<file path="src/rtl/chip_slot_arbiter_if.sv">
// Port bundle for the chip-bus slot arbiter: decoder strobes and requests in,
// slot ownership, timebase and CPU handshake out.
interface chip_slot_arbiter_if;
    logic       nCDR;
    logic       nCDW;
    logic       nRGAE;
    logic       nBLS;
    logic       dma_req;
    logic       blt_req;
    logic       blt_nasty;
    logic       nDBR;
    logic       XRDY;
    logic       dma_grant;
    logic       blt_grant;
    logic       cpu_grant;
    logic       reg_cyc;
    logic [7:0] slot_idx;
    logic [1:0] phase;
    logic       refresh;

    modport master (
        output nCDR, nCDW, nRGAE, nBLS, dma_req, blt_req, blt_nasty,
        input  nDBR, XRDY, dma_grant, blt_grant, cpu_grant, reg_cyc, slot_idx, phase, refresh
    );

    modport slave (
        input  nCDR, nCDW, nRGAE, nBLS, dma_req, blt_req, blt_nasty,
        output nDBR, XRDY, dma_grant, blt_grant, cpu_grant, reg_cyc, slot_idx, phase, refresh
    );
endinterface

</file>
<file path="src/rtl/chip_slot_arbiter.sv">
// Chip-bus slot sequencer: 4-cycle slots granted to fixed DMA, CPU or blitter, with CPU XRDY handshake.
// Define CHIP_SLOT_REFRESH_EN to reserve slots 0..3 of every line for refresh.
//
// state | meaning
// IDLE  | no CPU chip cycle outstanding
// WAIT  | CPU strobe seen, waiting to win a slot
// CYC   | CPU owns the current slot
// DONE  | XRDY high, waiting for the strobes to release
module chip_slot_arbiter #(
    parameter int HSLOTS    = 227,
    parameter int BLT_YIELD = 3
) (
    input logic                C14M,
    input logic                nRESET,
    chip_slot_arbiter_if.slave bus
);
    localparam int            YW        = $clog2(BLT_YIELD + 1);
    localparam logic [YW-1:0] YIELD_MAX = YW'(BLT_YIELD);
    localparam logic [7:0]    LAST_SLOT = 8'(HSLOTS - 1);

    typedef enum logic [1:0] {IDLE, WAIT, CYC, DONE} cpuState_t;

    cpuState_t     cpuState;
    logic [1:0]    phase;
    logic [7:0]    slotIdx;
    logic [7:0]    nextSlot;
    logic [YW-1:0] yieldCnt;
    logic [YW-1:0] yieldNext;
    logic          nDbrQ;
    logic          xrdyQ;
    logic          dmaGrant;
    logic          bltGrant;
    logic          cpuGrant;
    logic          regCyc;
    logic          refreshQ;
    logic          strobe;
    logic          cpuReq;
    logic          refreshNext;
    logic          dmaWin;
    logic          bltWin;
    logic          cpuWin;

    assign nextSlot = (slotIdx == LAST_SLOT) ? 8'd0 : slotIdx + 8'd1;

`ifdef CHIP_SLOT_REFRESH_EN
    assign refreshNext = (nextSlot < 8'd4);
`else
    assign refreshNext = 1'b0;
`endif

    // A strobe still held from a finished cycle must not win another slot.
    assign strobe = ~bus.nCDR | ~bus.nCDW;
    assign cpuReq = strobe && (cpuState == IDLE || cpuState == WAIT);

    always_comb begin
        dmaWin    = 1'b0;
        bltWin    = 1'b0;
        cpuWin    = 1'b0;
        yieldNext = yieldCnt;
        if (!refreshNext) begin
            if (nextSlot[0] && bus.dma_req) begin
                dmaWin = 1'b1;
            end else if (cpuReq && bus.blt_req) begin
                if ((!bus.blt_nasty && yieldCnt == YIELD_MAX) || !bus.nBLS) begin
                    cpuWin = 1'b1;
                end else begin
                    bltWin = 1'b1;
                    if (yieldCnt != YIELD_MAX) yieldNext = yieldCnt + YW'(1);
                end
            end else if (cpuReq) begin
                cpuWin = 1'b1;
            end else if (bus.blt_req) begin
                bltWin = 1'b1;
            end
            if (cpuWin || !cpuReq) yieldNext = '0;
        end
    end

    always_ff @(posedge C14M) begin
        if (!nRESET) begin
            phase    <= 2'd0;
            slotIdx  <= 8'd0;
            nDbrQ    <= 1'b1;
            xrdyQ    <= 1'b0;
            dmaGrant <= 1'b0;
            bltGrant <= 1'b0;
            cpuGrant <= 1'b0;
            regCyc   <= 1'b0;
            refreshQ <= 1'b0;
            yieldCnt <= '0;
            cpuState <= IDLE;
        end else begin
            phase <= phase + 2'd1;
            if (phase == 2'd3) begin
                slotIdx  <= nextSlot;
                dmaGrant <= dmaWin;
                bltGrant <= bltWin;
                cpuGrant <= cpuWin;
                regCyc   <= cpuWin & ~bus.nRGAE;
                refreshQ <= refreshNext;
                nDbrQ    <= ~(dmaWin | bltWin | refreshNext);
                yieldCnt <= yieldNext;
            end

            case (cpuState)
                IDLE, WAIT: begin
                    if (!strobe) cpuState <= IDLE;
                    else if (phase == 2'd3 && cpuWin) cpuState <= CYC;
                    else cpuState <= WAIT;
                end
                CYC: begin
                    if (!strobe) begin
                        cpuState <= IDLE;
                        cpuGrant <= 1'b0;
                        regCyc   <= 1'b0;
                    end else if (phase == 2'd2) begin
                        // Raised one edge early so XRDY is seen during the last cycle of the owned slot.
                        xrdyQ    <= 1'b1;
                        cpuState <= DONE;
                    end
                end
                DONE: begin
                    if (!strobe) begin
                        xrdyQ    <= 1'b0;
                        cpuState <= IDLE;
                    end
                end
                default: cpuState <= IDLE;
            endcase
        end
    end

    assign bus.phase     = phase;
    assign bus.slot_idx  = slotIdx;
    assign bus.nDBR      = nDbrQ;
    assign bus.XRDY      = xrdyQ;
    assign bus.dma_grant = dmaGrant;
    assign bus.blt_grant = bltGrant;
    assign bus.cpu_grant = cpuGrant;
    assign bus.reg_cyc   = regCyc;
    assign bus.refresh   = refreshQ;
endmodule

</file>
<file path="src/flat_wrapper.sv">
// flat-port wrapper written by rule: the top's interface ports become plain ports
module chip_slot_arbiter_flat 
#(
    parameter int HSLOTS    = 227,
    parameter int BLT_YIELD = 3
)
  (C14M, nRESET, bus_nCDR, bus_nCDW, bus_nRGAE, bus_nBLS, bus_dma_req, bus_blt_req, bus_blt_nasty, bus_nDBR, bus_XRDY, bus_dma_grant, bus_blt_grant, bus_cpu_grant, bus_reg_cyc, bus_slot_idx, bus_phase, bus_refresh);
  chip_slot_arbiter_if bus_i ();
  input logic C14M;
  input logic nRESET;
  input wire logic [$bits(bus_i.nCDR)-1:0] bus_nCDR;
  input wire logic [$bits(bus_i.nCDW)-1:0] bus_nCDW;
  input wire logic [$bits(bus_i.nRGAE)-1:0] bus_nRGAE;
  input wire logic [$bits(bus_i.nBLS)-1:0] bus_nBLS;
  input wire logic [$bits(bus_i.dma_req)-1:0] bus_dma_req;
  input wire logic [$bits(bus_i.blt_req)-1:0] bus_blt_req;
  input wire logic [$bits(bus_i.blt_nasty)-1:0] bus_blt_nasty;
  output wire logic [$bits(bus_i.nDBR)-1:0] bus_nDBR;
  output wire logic [$bits(bus_i.XRDY)-1:0] bus_XRDY;
  output wire logic [$bits(bus_i.dma_grant)-1:0] bus_dma_grant;
  output wire logic [$bits(bus_i.blt_grant)-1:0] bus_blt_grant;
  output wire logic [$bits(bus_i.cpu_grant)-1:0] bus_cpu_grant;
  output wire logic [$bits(bus_i.reg_cyc)-1:0] bus_reg_cyc;
  output wire logic [$bits(bus_i.slot_idx)-1:0] bus_slot_idx;
  output wire logic [$bits(bus_i.phase)-1:0] bus_phase;
  output wire logic [$bits(bus_i.refresh)-1:0] bus_refresh;
  assign bus_i.nCDR = bus_nCDR;
  assign bus_i.nCDW = bus_nCDW;
  assign bus_i.nRGAE = bus_nRGAE;
  assign bus_i.nBLS = bus_nBLS;
  assign bus_i.dma_req = bus_dma_req;
  assign bus_i.blt_req = bus_blt_req;
  assign bus_i.blt_nasty = bus_blt_nasty;
  assign bus_nDBR = bus_i.nDBR;
  assign bus_XRDY = bus_i.XRDY;
  assign bus_dma_grant = bus_i.dma_grant;
  assign bus_blt_grant = bus_i.blt_grant;
  assign bus_cpu_grant = bus_i.cpu_grant;
  assign bus_reg_cyc = bus_i.reg_cyc;
  assign bus_slot_idx = bus_i.slot_idx;
  assign bus_phase = bus_i.phase;
  assign bus_refresh = bus_i.refresh;
  chip_slot_arbiter #(.HSLOTS(HSLOTS), .BLT_YIELD(BLT_YIELD)) u_core (.C14M(C14M), .nRESET(nRESET), .bus(bus_i));
endmodule
</file>
<file path="config.mk">
export PLATFORM = asap7
export DESIGN_NAME = chip_slot_arbiter_flat
export DESIGN_NICKNAME = d
export VERILOG_FILES = /design/src/rtl/chip_slot_arbiter_if.sv /design/src/rtl/chip_slot_arbiter.sv /design/src/flat_wrapper.sv
export SDC_FILE = /design/constraint.sdc
export NUM_CORES = 1
export LEC_CHECK = 0
export ABC_AREA = 1
export BUFFER_PORTS_ARGS = -buffer_cell BUFx4_ASAP7_75t_R
export CAP_MARGIN = 40
export CELL_PAD_IN_SITES_DETAIL_PLACEMENT = 2
export CELL_PAD_IN_SITES_GLOBAL_PLACEMENT = 2
export CORE_MARGIN = 1.5
export CORE_UTILIZATION = 37
export CORNER = TC
export CTS_CLUSTER_SIZE = 24
export DETAILED_ROUTE_END_ITERATION = 10
export PLACE_DENSITY = 0.82
export SETUP_SLACK_MARGIN = 40.0
export SKIP_LAST_GASP = 1
export SYNTH_ARGS = -nofsm -noshare
export SYNTH_HDL_FRONTEND = slang
export SYNTH_SLANG_ARGS = --single-unit
</file>
<file path="constraint.sdc">
# times in ps, capacitances in fF
create_clock -name C14M -period 340 [get_ports C14M]
set_input_delay 68 -clock C14M [delete_from_list [all_inputs] [get_ports C14M]]
set_output_delay 68 -clock C14M [all_outputs]
set_load 0.5 [all_outputs]
</file>
Word-level counts from Yosys, hierarchy flattened
Index checks and enable logic that the tools add are counted.

cells by class
  mux-type cells = 32
  $add $sub $neg = 3
  multipliers = 0
  bitwise operators = 7
  reduce and logical (&&, ||, !) cells = 19
  divide/modulo/power cells = 0
  order comparisons = 0
  eq/ne operators = 14
  shifts and indexed selects = 0

operators by type and width
  operator                                               number
  two-way mux 2 bit                                      10
  two-way mux 1 bit                                      19
  == test 2 bit, second input constant                   5
  adder 8 x 1 -> 8 bit, second input constant            1
  == test 8 bit, second input constant                   1
  two-way mux 8 bit                                      1
  inequality test 2 bit, second input constant           4
  case mux 2 bit (3 select lines)                        1
  nonzero test 2 bit                                     3
  logical AND 1 bit                                      5
  AND reduction 5 bit                                    1
  adder 2 x 1 -> 2 bit, second input constant            2
  inequality test 2 x 1 -> 1 bit, second input constant  2
  inverter 1 bit                                         4
  AND reduction 4 bit                                    1
  zero test 1 bit                                        3
  logical OR 1 bit                                       3
  inequality test 3 bit, second input constant           1
  == test 2 x 1 -> 1 bit, second input constant          1
  zero test 2 bit                                        1
  OR 1 bit                                               2
  case mux 1 bit (2 select lines)                        1
  AND reduction 2 bit                                    1
  OR reduction 2 bit                                     1
  bitwise AND 1 bit                                      1

storage, ports and cells
  bits in latches = 0
  register bits = 20
  memory bits (read-only) = 0
  bits of input ports = 9
  memories kept = 0
  memory bits (writable) = 0

Longest topological paths before layout
Gate-level depths: netlist (run 1).

  depth after elaboration = 10
  gate-level depth with buffers = 8

Least setup slack after synthesis (run 1)
OpenSTA, ideal clock, no wires.

  kind = register -> register
  from = reg u_core.slotIdx[2], in the netlist u_core.bus.slot_idx[2]
  to = reg u_core.yieldCnt[1]
  library setup time = 21.3 ps
  buffers on the path = 0
  slack = 109.6 ps
  cell stages (with the launch flop) = 8
  clock period less this slack = 230.4 ps
  arrival = 209.1 ps
  cells stage by stage = DFFHQNx1 NAND2x1 NOR2x1 AOI21x1 NOR2x2 AOI21x1 NAND2x1 AOI21x1

on the way
  word-level cells in the longest chain between the ends = 7
  elaborated cells on any way between the ends = 11

ends and longest elaborated chain
  item                                                                          line                      text
  start, declared                                                               chip_slot_arbiter.sv:25   logic [7:0] slotIdx;
  start signal, assigned                                                        chip_slot_arbiter.sv:95   slotIdx <= nextSlot;
  == test 8 bit *                                                               chip_slot_arbiter.sv:43   assign nextSlot = (slotIdx == LAST_SLOT) ? 8'd0 : slotIdx + 8'd1;
  two-way mux 8 bit *                                                           chip_slot_arbiter.sv:43
  logical AND 1 bit *                                                           chip_slot_arbiter.sv:61   if (nextSlot[0] && bus.dma_req) begin
  two-way mux 1 bit                                                             chip_slot_arbiter.sv:61
  logical OR 1 bit                                                              chip_slot_arbiter.sv:75   if (cpuWin || !cpuReq) yieldNext = '0;
  inequality test 2 bit (no source line) or nonzero test 2 bit (tied branches)  -
  AND reduction 5 bit (no source line)                                          -
  end signal, assigned                                                          chip_slot_arbiter.sv:102  yieldCnt <= yieldNext;
  end, declared                                                                 chip_slot_arbiter.sv:27   logic [YW-1:0] yieldCnt;

Mark *: on every way between the ends. The rest lies on a longest branch, timed or not.
A chain may end at the register's enable or synchronous reset.

Worst setup path after layout (run 1)
Same ends and word-level chain as after synthesis.

==> results, run 1 <==
- Before CTS, the worst setup slack after placement is roughly 90 ps.
- Summed over all layers, the global routing overflow is 0.
- The placement row count is 24.
- In this run the number of H-tree levels came out at 1.
- Once detailed placement completed, the half-perimeter wirelength came to roughly 310 um.
- The kind of critical path is reg2reg.
- Counting instances, the worst hold path has a depth of 3.
- For this block, the routed nets add up to between 300 and 400 um of wire.
- For the worst-skew pair, the clock arrives at the later sink with an insertion delay of 47 ps.
- The register area is 5.83 um^2.
- Data on the critical path is required at its endpoint by between 300 and 400 ps.
- The worst ir drop on vdd is ~1.4 mV.
- The cell chosen for the clock root is BUFx2.
- Clock-pin slew was measured on the worst setup and hold paths at 37 ps.
- The number of global-route vias before repair is about 1300.
- The ratio of final minimum period to clock period is 74.6%.
- After detailed routing, the number of remaining DRC violations is 0.
- The clock period minus final worst setup slack is 254 ps.
- Setup violations remaining at the end of the flow were counted as 0.
- The number of nets handed over by synthesis was 156.
- Adding up every negative setup slack in the final design gives 0 ps.
- The setup slack of the most critical reg-to-reg path is 86 ps.
- The wire length of the first global-routing pass is 584 um.
- The count of nets after finishing is 183.
- The total clock buffers created by CTS is 3.
- The post-CTS setup buffer count is 0.
- In the global route stage, overall resource usage came out at around 4.6%.
- 0 antenna diodes ended up in the layout.
- The endpoint identified for the worst register-to-register timing path is u_core.yieldCnt[1].
- The floorplan step defined a die boundary enclosing 97.0 um^2.
- Counting tap cells, the placed design contains a total of 217 instances.
- After detailed routing, the wire length on M2 is 143 um.
- The highest metal layer carrying signal wires in the routed design is M5.
- In the final layout, the share of cells above drive strength 1 is 29.5%.
- For this run, the top clock speed supported by timing is roughly 4 GHz.
- In this run, synthesis produced a sequential element count of 20.
- The worst hold path belongs to the class in2reg.
- Summing all multi-input logic gate instances after layout gives approximately 9.9 um^2.
- Entering global routing, the biggest net connects 14 pins.
- For the pin with the worst max-slew slack, the measured transition is 65.9 ps.
- Counting cells, the worst reg-to-reg path comes to 7.
- Once placement finished, the instance area stood at 21.1 um^2.
- Averaged over all synthesized cells, the footprint is about 0.12 um^2.
- The number of iterations in the first detailed-routing pass is 2.
- The tree built by TritonCTS fans out to 20 sinks.
- Summing all non-filler instances in the final layout gives an area of 21.4 um^2.
- The post-synthesis cell area is roughly 17 um^2.
- Along the worst path, the maximum fanout reaches 5.
- For this design the static power due to leakage is a little under 20 nW.
- The M3 layer wire length in the routed design is 183 um.
- The TritonCTS clock tree is built.
- The path with the worst hold slack has its endpoint at u_core.bus.reg_cyc.
- Once the floorplan was initialized, standard cells occupied 39.4% of the core.
- The total of fill cells in the finished design is 314.
- Setup repair after global routing left no endpoint under its margin.
- The worst setup path is launched from a flop.
- The type of destination of the critical path is a flop.
- The core box area is between 40 and 50 um^2.
- For this run, the number of standard cells in the final layout without fillers is 221.
- The count of endpoints failing hold in the final timing report came to 0.
- Once detail routing completed, the nets flagged for antenna violations numbered 0.
- Detailed routing placed a total of 13 um of wire on M4.
- After detailed routing, the number of vias per cell comes to between 5 and 6.
- The number of warnings issued by yosys is 1.
- For this design the ratio of total power to cell area is 6070 nW/um^2.
- The via count is around 1200.
- The critical register-to-register path startpoint is u_core.bus.slot_idx[2].
- The sequential area share after synthesis is 33.6%.
- In this run, distinct cell masters in the synthesized netlist total 25.
- The horizontal die dimension is a little under 10 um.
- Max-cap violations in this run came to 0.
- After clock tree synthesis, the flow added hold-fix buffers numbering 0.
- In the layout the commonest cells are 24 x INVx1, 24 x BUFx4, 20 x DFFHQNx1, 19 x NAND2x1, 19 x NOR2x1.
- The data arrival time of the critical path is 287 ps.
- The number of gates resized after CTS was 0.
- The run finished with clean final reports.
- The post-detailed-route wirelength per cell is 1.58 um.
- The first routing iteration left 24 violations.
- The synthesized instance count is 147.
- The number of pins with negative max-slew slack in the final report is 0.
- The final weighted congestion in routability-driven placement is 0.487.
- The layout overhead on the synthesized area is 23.3%.
- The launch point of the worst hold path is bus_nRGAE.
- Counting along the longest clock path gives a buffer depth of 2.
- The die height is 9.85 um.
- For this design the top-level I/O count stands at 26.
- In the post-route analysis, the smallest setup slack over all paths is 86.3 ps.
- The number of port buffers is 24.
- The worst-case clock skew is approximately 3.7 ps.
- Headroom to the max-slew limit came out at about 79%.
## where the power goes
group          total [mW]  switching [mW]  internal [mW]
clock              0.0370          0.0225         0.0145
sequential         0.0730         0.00190         0.0711
combinational      0.0199          0.0112        0.00864
total               0.130          0.0357         0.0942
## sequential cells by signal, summed over array words and instances, names as in the netlist, 2 cells and up
register	cells
u_core.yieldCnt	2
u_core.bus.phase	2
u_core.bus.slot_idx	8
u_core.cpuState	2
## routing by layer
| metal | vias up | global-route usage, % |
|---|---|---|
| M6 | 0 | 0 |
| M3 | 32 | 10.1 |
| M4 | 16 | 1.41 |
| M7 | - | 0 |
| M1 | 507 | - |
| M2 | 656 | 9.47 |
| M5 | 0 | 0.899 |
## final cells by class
cell class | count | share of cell area [%]
multi-input cells | 94 | 46.2
clock buffers | 4 | 1.57
inverters | 30 | 6.81
tie cells | 1 | 0.204
well taps | 48 | 6.54
flip-flops and latches | 20 | 27.2
repair buffers | 24 | 11.4
## critical path: stages, from the launching register on
cell and delay (ps):
DFFHQNx1 82, NAND2x1 33, NOR2x1 25, AOI21x1 26, NOR2x2 22, AOI21x1 23
NAND2x1 14, AOI21x1 12
## through the flow
step | power [mW] | hold WS [ps] | utilization [%]
final | 0.130 | 47.8 | 48.5
after global routing | 0.133 | 46.1 | 48.5
after CTS | 0.131 | 48.0 | 48.5
after detailed placement | 0.0964 | 65.4 | 47.8
after global placement | 0.0959 | 65.6 | 47.8
after floorplan | 0.0896 | 64.3 | -
## synth_stat cells, drive strengths merged
library cell  instances  area share (%)
AO21                  7             3.5
AND2                  4             2.0
NAND2                20              10
DFFHQN               20              34
XNOR2                 1            0.92
OR2                   1            0.50
BUF                   2            0.84
NOR2                 22              12
AOI21                13             8.7
AND3                  5             2.5
OA21                  2             1.2
TIELO                 1            0.25
OR3                   2             1.0
AND4                  2             1.2
INV                  30             8.4
OAI21                 7             4.7
NAND3                 4             5.2
NOR3                  1            0.92
OA211                 3             2.0
## logic make-up (layout without fill, tap and decap cells)
logic type / count (synthesis) / after routing / synth area share [%]
xor+xnor: 1 / 1 / 0.924
other cells: 1 / 1 / 0.252
simple gates: 61 / 61 / 35.9
flops: 20 / 20 / 33.6
buf+inv: 32 / 58 / 9.24
compound gates: 32 / 32 / 20.2
## how the worst max path moves through the flow
stage	startpoint	endpoint	slack, ps
final	u_core.bus.slot_idx[2]	u_core.yieldCnt[1]	86
after global routing	u_core.bus.slot_idx[2]	u_core.yieldCnt[1]	73
after CTS	u_core.bus.slot_idx[2]	u_core.yieldCnt[1]	84
after detailed placement	u_core.bus.slot_idx[2]	u_core.yieldCnt[1]	90
after global placement	u_core.bus.slot_idx[2]	u_core.yieldCnt[1]	93
after floorplan	u_core.bus.slot_idx[2]	u_core.yieldCnt[1]	110
Note: power is estimated with default switching activity, not from simulation.
==> run 2, diff against run 1 <==
--- a/config.mk
+++ b/config.mk
@@ -11,11 +11,11 @@
 export CELL_PAD_IN_SITES_DETAIL_PLACEMENT = 2
 export CELL_PAD_IN_SITES_GLOBAL_PLACEMENT = 2
 export CORE_MARGIN = 1.5
-export CORE_UTILIZATION = 37
+export CORE_UTILIZATION = 31
 export CORNER = TC
 export CTS_CLUSTER_SIZE = 24
 export DETAILED_ROUTE_END_ITERATION = 10
-export PLACE_DENSITY = 0.82
+export PLACE_DENSITY = 0.74
 export SETUP_SLACK_MARGIN = 40.0
 export SKIP_LAST_GASP = 1
 export SYNTH_ARGS = -nofsm -noshare
==> constraint.sdc (replaced) <==
# times in ps, capacitances in fF
create_clock -name C14M -period 204 [get_ports C14M]
set_input_delay 40.8 -clock C14M [delete_from_list [all_inputs] [get_ports C14M]]
set_output_delay 40.8 -clock C14M [all_outputs]
set_load 0.5 [all_outputs]
==> run 2 against run 1 <==
  * Global-route usage is 1.1 points higher
  * The flow now finishes with violations (negative setup slack)
  * Setup slack got worse by 110 ps
  * Clock-buffer cell count unchanged
  * Hold slack got worse by 29 ps
  * Largest power group unchanged
  * Final area up 30%
  * Total power rose by 78%
  * Sequential share of layout area is 6.2 points lower
  * Wire length grew 48%
  * Combinational power increased to 2.6 times the previous value
  * Non-clock buffer count up 55
  * Fmax up 11%
==> results, run 2 (synthesized netlist as in run 1, its figures left out) <==
- The achievable clock frequency came to 4.38 GHz (+11%).
- The count of endpoints failing hold in the final timing report is 0 (unchanged).
- The antenna diode instance count is 0 (unchanged).
- The remaining antenna violation count after routing came to 0 (unchanged).
- The count of cells along the worst hold path is 3 (unchanged).
- The core utilization of the finished layout came to 51.2% (+2.6 points).
- The power density normalized to cell area was 8320 nW/um^2 (+37%).
- The number of global-route vias before repair was 1601 (+26%).
- TritonCTS built the clock tree.
- The total M4 wirelength after detailed routing was 25 um (+92%).
- The standard cell area after detailed placement is 23.8 um^2 (+13%).
- The required time reported for the critical path endpoint is 239 ps (-135 ps).
- The total setup violations reported at the end of the flow is 21 (+21).
- The count of nets after finishing is 238 (+30%).
- The placement row count is 27 (+13%).
- The slew at the pin with the worst max-slew slack is 55.0 ps (-10.9 ps).
- The horizontal die dimension is 10.5 um (+6.4%).
- The total clock buffers created by CTS was 3 (unchanged).
- The wire length of the first global-routing pass was 804 um (+38%).
- The level count of the clock H-tree is 1 (unchanged).
- The standard cell with the maximum stage delay on the critical path is DFFHQNx1.
- The worst slew margin relative to its limit is 82.8% (+3.4 points).
- The number of iterations in the first detailed-routing pass came to 2 (unchanged).
- The count of buffering cells on the critical path with inverters included was 1 (+1).
- Leaving out fill and tap cells, the most frequent cells in the layout are 46 x BUFx3, 19 x DFFHQNx1, 18 x NAND2x1, 18 x BUFx6f, 17 x INVx1.
- Traced cell by cell, the critical path runs through NOR2x1, INVx4, NOR2x2, AOI21x1, NOR2x2, AOI21x1, NAND2x1, AOI21x1.
- The clock latency at the later pin of the worst-skew pair is 48 ps (about the same).
- The initial standard-cell utilization of the core is 32.0% (-7.4 points).
- The top-level port count came to 26 (unchanged).
- The leakage power figure came to 33.1 nW (+72%).
- The data arrival time of the critical path was 263 ps (-24 ps).
- The aggregate global routing overflow came to 0 (unchanged).
- STA classifies the critical path startpoint as a flop.
- The path type of the worst min-delay path is in2reg.
- The peak per-stage delay on the critical path is 67 ps (-16 ps).
- The core box area came to 54.3 um^2 (+23%).
- The overall power after layout is 231 uW (+78%).
- The worst-case clock skew is 3.97 ps (+0.318 ps).
- The worst ir drop on vdd is 2.59 mV (+82%).
- The number of buffers inserted by hold repair at cts came to 0 (unchanged).
- The via density per instance is 5.38 (-1.8%).
- The post-route standard cell area excluding fillers is 27.8 um^2 (+30%).
- The launch point of the worst hold path is bus_nRGAE.
- The wire length the detailed router placed on M2 was 186 um (+30%).
- The final reports fail on negative setup slack.
- The HPWL after detailed placement is 355 um (+15%).
- The die height is 10.5 um (+6.4%).
- The max-cap check violation count was 0 (unchanged).
- Setup repair after global routing could not meet its margin everywhere.
- The largest driver fanout on the critical path is 3 (-2).
- The clock-pin slew on the worst setup and hold paths is 38 ps (about the same).
- The setup slack of the most critical reg-to-reg path is -24 ps (-111 ps).
- The clock period minus final worst setup slack is 228 ps (-25.2 ps).
- The cell count of the worst reg-to-reg path came to 8 (+1).
- The cell family contributing the most delay on the critical path is simple AND/OR/NAND/NOR gates.
- The run finished, with violations left.
- The largest net degree at the start of global routing is 14 (unchanged).
- The combined global-route utilization of all metal layers is 5.71% (+1.1 points).
- The share of layout cells above drive strength 1 is 51.8% (+22 points).
- The post-detailed-route wirelength per cell is 1.83 um (+16%).
- The initial detailed-routing violation count is 7 (-71%).
- The critical register-to-register path startpoint is u_core.bus.slot_idx[7].
- The number of pins with negative max-slew slack in the final report is 0 (unchanged).
- The number of flip-flops in the largest register is 8 (unchanged).
- The via count was 1517 (+25%).
- The worst hold path terminates at u_core.bus.reg_cyc.
- The setup path with the least slack is of type reg2reg.
- The type of destination of the critical path is a flop.
- The worst path setup slack after routing is -24.5 ps (-111 ps).
- The M3 layer wire length in the routed design is 291 um (+59%).
- The final weighted congestion in routability-driven placement is 0.513 (+5.3%).
- From synthesis to final layout, the design area changed by 60.0%.
- The number of port buffers was 24 (unchanged).
- In this run the critical register-to-register path is captured at u_core.yieldCnt[1].
- The cell chosen for the clock root is BUFx2.
- The final hold slack came to 18.7 ps (-29.1 ps).
- The library cell used most frequently in the layout, excluding fill and tap cells, is BUFx3.
- The routed wire length is 515 um (+48%).
- The overall die area is 110 um^2 (+13%).
- The post-route DRC violation count is 0 (unchanged).
- The deepest clock path buffer count is 2 (unchanged).
- The ratio of final minimum period to clock period is 112% (+37 points).
- The cell that appears most often on the critical path is AOI21x1.
- The number of clock sinks is 20 (unchanged).
[run 2: where the power goes]
| group | switching (mW) | total [mW] | internal (mW) |
|---|---|---|---|
| logic | 0.0256 | 0.0523 | 0.0267 |
| clock network | 0.0386 | 0.0587 | 0.0201 |
| registers | 0.00183 | 0.120 | 0.118 |
[run 2: per-stage QoR]
step	std cells	setup TNS, ps	setup WS [ps]
3_5_place_dp	251	-163	-16.8
2_1_floorplan	147	-159	-21.5
3_3_place_gp	251	-79.5	-10.7
5_1_grt	282	-485	-32.6
6_report	282	-336	-24.5
4_1_cts	276	-204	-17.9
[run 2: per-layer routing]
metal	up-vias	GRT usage [%]	part of all wire, %
M3	54	13.4	57
M6	0	0	0
M7	-	0	0
M4	18	1.46	4.9
M1	617	-	-
M2	828	11.1	36
M5	0	1.25	2.3
[run 2: what timing repair did]
| item | CTS | global route |
|---|---|---|
| setup endpoints to repair | 34 | 35 |
| pin swaps | 20 | 5 |
| gates resized for setup | 44 | 8 |
| setup buffers | 21 | 6 |
[run 2: worst max path at each step]
stage | end | from | cells past startpoint | slack, ps
6_report | u_core.yieldCnt[1] | u_core.bus.slot_idx[7] | 8 | -24
5_1_grt | u_core.bus.slot_idx[7] | u_core.bus.slot_idx[0] | 8 | -33
4_1_cts | bus_slot_idx[1] | u_core.bus.slot_idx[1] | 4 | -18
3_5_place_dp | u_core.yieldCnt[1] | u_core.bus.slot_idx[0] | 7 | -17
3_3_place_gp | u_core.yieldCnt[1] | u_core.bus.slot_idx[0] | 7 | -11
2_1_floorplan | u_core.bus.slot_idx[5] | u_core.bus.phase[1] | 5 | -21
[run 2: area by class of cell]
type | instances | area (um^2)
Clock buffer | 4 | 0.292
Inverter | 30 | 1.63
Tap cell | 54 | 1.57
Multi-Input combinational cell | 94 | 10.1
Timing Repair Buffer | 79 | 8.28
Sequential cell | 20 | 5.85
Fill cell | 376 | 26.5
Tie cell | 1 | 0.0437
[run 2: tightest hold or removal path: stages]
cell,delay (ps)
BUFx4,19
OR2x2,18
AOI21x1,9
==> run 3, diff against run 2 <==
--- a/config.mk
+++ b/config.mk
@@ -11,11 +11,11 @@
 export CELL_PAD_IN_SITES_DETAIL_PLACEMENT = 2
 export CELL_PAD_IN_SITES_GLOBAL_PLACEMENT = 2
 export CORE_MARGIN = 1.5
-export CORE_UTILIZATION = 31
+export CORE_UTILIZATION = 34
 export CORNER = TC
 export CTS_CLUSTER_SIZE = 24
 export DETAILED_ROUTE_END_ITERATION = 10
-export PLACE_DENSITY = 0.74
+export PLACE_DENSITY = 0.77
 export SETUP_SLACK_MARGIN = 40.0
 export SKIP_LAST_GASP = 1
 export SYNTH_ARGS = -nofsm -noshare
==> constraint.sdc (replaced) <==
# times in ps, capacitances in fF
create_clock -name C14M -period 250 [get_ports C14M]
set_input_delay 50 -clock C14M [delete_from_list [all_inputs] [get_ports C14M]]
set_output_delay 50 -clock C14M [all_outputs]
set_load 0.5 [all_outputs]
==> run 3 against run 2 <==
  * The flow now finishes without violations
  * Die area fell by 6.3%
  * Combinational power fell by 32%
  * Sequential share of layout area rose by 2.0 points
  * Final cell count fell by 7.8%
  * Sequential power fell by 18%
==> results, run 3 (synthesized netlist as in run 1, its figures left out) <==
- The number of flip-flops in the largest register came to 8 (unchanged).
- The number of buffers inserted by hold repair at cts came to 0 (unchanged).
- The cell chosen for the clock root is BUFx2.
- The standard cell with the maximum stage delay on the critical path is DFFHQNx1.
- Setup repair after global routing could not meet its margin everywhere.
- The worst-case clock skew came to 4.90 ps (+0.929 ps).
- The largest driver fanout on the critical path is 3 (unchanged).
- The dominant delay contributor by cell family on the critical path is simple AND/OR/NAND/NOR gates.
- The worst ir drop on vdd is 1.88 mV (-28%).
- The level count of the clock H-tree came to 1 (unchanged).
- The total setup violations reported at the end of the flow is 0 (-100%).
- The number of port buffers came to 24 (unchanged).
- The count of nets after finishing is 218 (-8.4%).
- The post-route DRC violation count is 0 (unchanged).
- The via count is 1416 (-6.7%).
- The TritonCTS clock tree is built.
- The kind of critical path is reg2reg.
- The final hold slack came to 31.9 ps (+13.2 ps).
- The largest net degree at the start of global routing is 14 (unchanged).
- The overall die area came to 103 um^2 (-6.3%).
- STA classifies the critical path startpoint as a flop.
- The clock-pin slew on the worst setup and hold paths came to 38 ps (about the same).
- The routed wire length is 481 um (-6.6%).
- The peak per-stage delay on the critical path is 69 ps (+3 ps).
- The worst path setup slack after routing is 19.4 ps (+43.9 ps).
- The count of endpoints failing hold in the final timing report is 0 (unchanged).
- The required time reported for the critical path endpoint came to 283 ps (+45 ps).
- The antenna diode instance count is 0 (unchanged).
- The setup slack of the most critical reg-to-reg path is 19 ps (+44 ps).
- The combined area of the multi-input logic cells is 10.0 um^2 (-1.2%).
- The top-level port count is 26 (unchanged).
- The horizontal die dimension is 10.1 um (-3.2%).
- The pre-CTS setup slack was 18.0 ps (+34.8 ps).
- The count of cells along the worst hold path is 3 (unchanged).
- The leakage power figure is 28.1 nW (-15%).
- The deepest clock path buffer count is 2 (unchanged).
- Leaving out fill and tap cells, the most frequent cell in the layout is BUFx3.
- The placement row count is 26 (-3.7%).
- The post-detailed-route wirelength per cell was 1.85 um (+1.3%).
- The run finished with clean final reports.
- The initial standard-cell utilization of the core is 34.7% (+2.7 points).
- The cell count of the worst reg-to-reg path is 8 (unchanged).
- The power density normalized to cell area was 7150 nW/um^2 (-14%).
- The total negative slack for setup checks is 0 ps (+336 ps).
- The number of gates on the worst path with buffers counted came to 8 (unchanged).
- The register area is 5.85 um^2 (unchanged).
- The initial detailed-routing violation count is 14 (+7).
- The library cell appearing most often on the critical path is AOI21x1.
- The number of global-route vias before repair is 1487 (-7.1%).
- The max-cap check violation count is 0 (unchanged).
- The core box area is 50.0 um^2 (-7.9%).
- The clock latency at the later pin of the worst-skew pair is 48 ps (about the same).
- The overall power after layout is 182 uW (-21%).
- The wire length of the first global-routing pass was 744 um (-7.5%).
- The data arrival time of the critical path is 264 ps (about the same).
- The total of fill cells in the finished design is 360 (-4.3%).
- The final weighted congestion in routability-driven placement is 0.516 (+0.66%).
- The HPWL after detailed placement was 307 um (-13%).
- The number of clock sinks is 20 (unchanged).
- The clock period minus final worst setup slack was 231 ps (+2.14 ps).
- Traced cell by cell, the critical path runs through INVx3, NAND2x1, NOR2x1, AOI21x1, NOR2x2, AOI21x1, NAND2x1, AOI21x1.
- The slew at the pin with the worst max-slew slack was 51.7 ps (-3.30 ps).
- The number of iterations in the first detailed-routing pass is 2 (unchanged).
- The path class of the tightest hold or removal check is in2reg.
- The worst slew margin relative to its limit is 83.8% (+1.0 points).
- STA classifies the critical path endpoint as a flop.
- In the layout the commonest cells are 30 x BUFx3, 19 x NAND2x1, 19 x DFFHQNx1, 17 x INVx1, 17 x NOR2x1.
- Compared with the post-synthesis result, the final layout area differs by 46.4%.
- The remaining antenna violation count after routing was 0 (unchanged).
- The number of standard cells in the final layout excluding fillers is 260 (-7.8%).
- The number of pins with negative max-slew slack in the final report came to 0 (unchanged).
- The via density per instance came to 5.45 (+1.2%).
- The die height is 10.1 um (-3.2%).
- The total instance count after detailed placement is 227 (-9.6%).
- The achievable clock frequency is 4.34 GHz (-0.93%).
- The combined global-route utilization of all metal layers is 5.83% (+0.12 points).
- The aggregate global routing overflow is 0 (unchanged).
- The total clock buffers created by CTS is 3 (unchanged).
- The count of buffering cells on the critical path with inverters included is 1 (unchanged).
- The ratio of final minimum period to clock period is 92.2% (-20 points).
- The share of layout cells above drive strength 1 is 46.2% (-5.6 points).
==> run 3: changes by cell type in the layout (fill, tap and decap cells not counted), moves of 6 or more <==
cell    change
BUFx4f      -6
BUFx6f      -6
BUFx4       +8
BUFx3      -16
==> run 3: area by class of cell <==
class / instances / share of cell area (%)
clock buffers: 4 / 1.15
inverters: 30 / 6.31
multi-input cells: 94 / 39.3
flip-flops and latches: 20 / 23.0
well taps: 52 / 5.96
tie cells: 1 / 0.172
repair buffers: 59 / 24.1
==> run 3: worst min-delay path, stage by stage <==
cell	delay [ps]
BUFx4	19
OR2x2	19
AOI21x1	9
==> run 3: through the flow <==
stage                     area [um^2]  utilization (%)
after floorplan                  17.5                -
after global placement           21.8             43.6
after detailed placement         21.8             43.6
after CTS                        24.5             49.0
after global routing             25.4             50.8
final                            25.4             50.8
==> run 3: worst paths after layout <==
kind / start / end
hold reg to reg: u_core.bus.reg_cyc / u_core.bus.reg_cyc
setup / recovery: u_core.bus.slot_idx[1] / u_core.yieldCnt[1]
hold / removal: bus_nRGAE / u_core.bus.reg_cyc
setup reg to reg: u_core.bus.slot_idx[1] / u_core.yieldCnt[1]
==> run 3: per-layer routing <==
| metal | up-vias | track usage, % | routed length [um] |
|---|---|---|---|
| M7 | - | 0 | 0 |
| M1 | 577 | - | - |
| M3 | 52 | 12.7 | 254 |
| M4 | 20 | 1.81 | 23 |
| M5 | 0 | 1.96 | 18 |
| M6 | 0 | 0 | 0 |
| M2 | 767 | 11.6 | 185 |
==> run 3: repair_timing <==
item | 4_1_cts | 5_1_grt
endpoints found under the setup margin | 21 | 26
pin swaps | 12 | 9
setup buffers | 21 | 8
resized for setup | 24 | 8
==> run 3: where the power goes <==
group / total, mW / switching (mW) / internal (mW)
Clock: 0.0475 / 0.0311 / 0.0164
Combinational: 0.0357 / 0.0184 / 0.0173
Sequential: 0.0986 / 0.00190 / 0.0967
Total: 0.182 / 0.0514 / 0.130
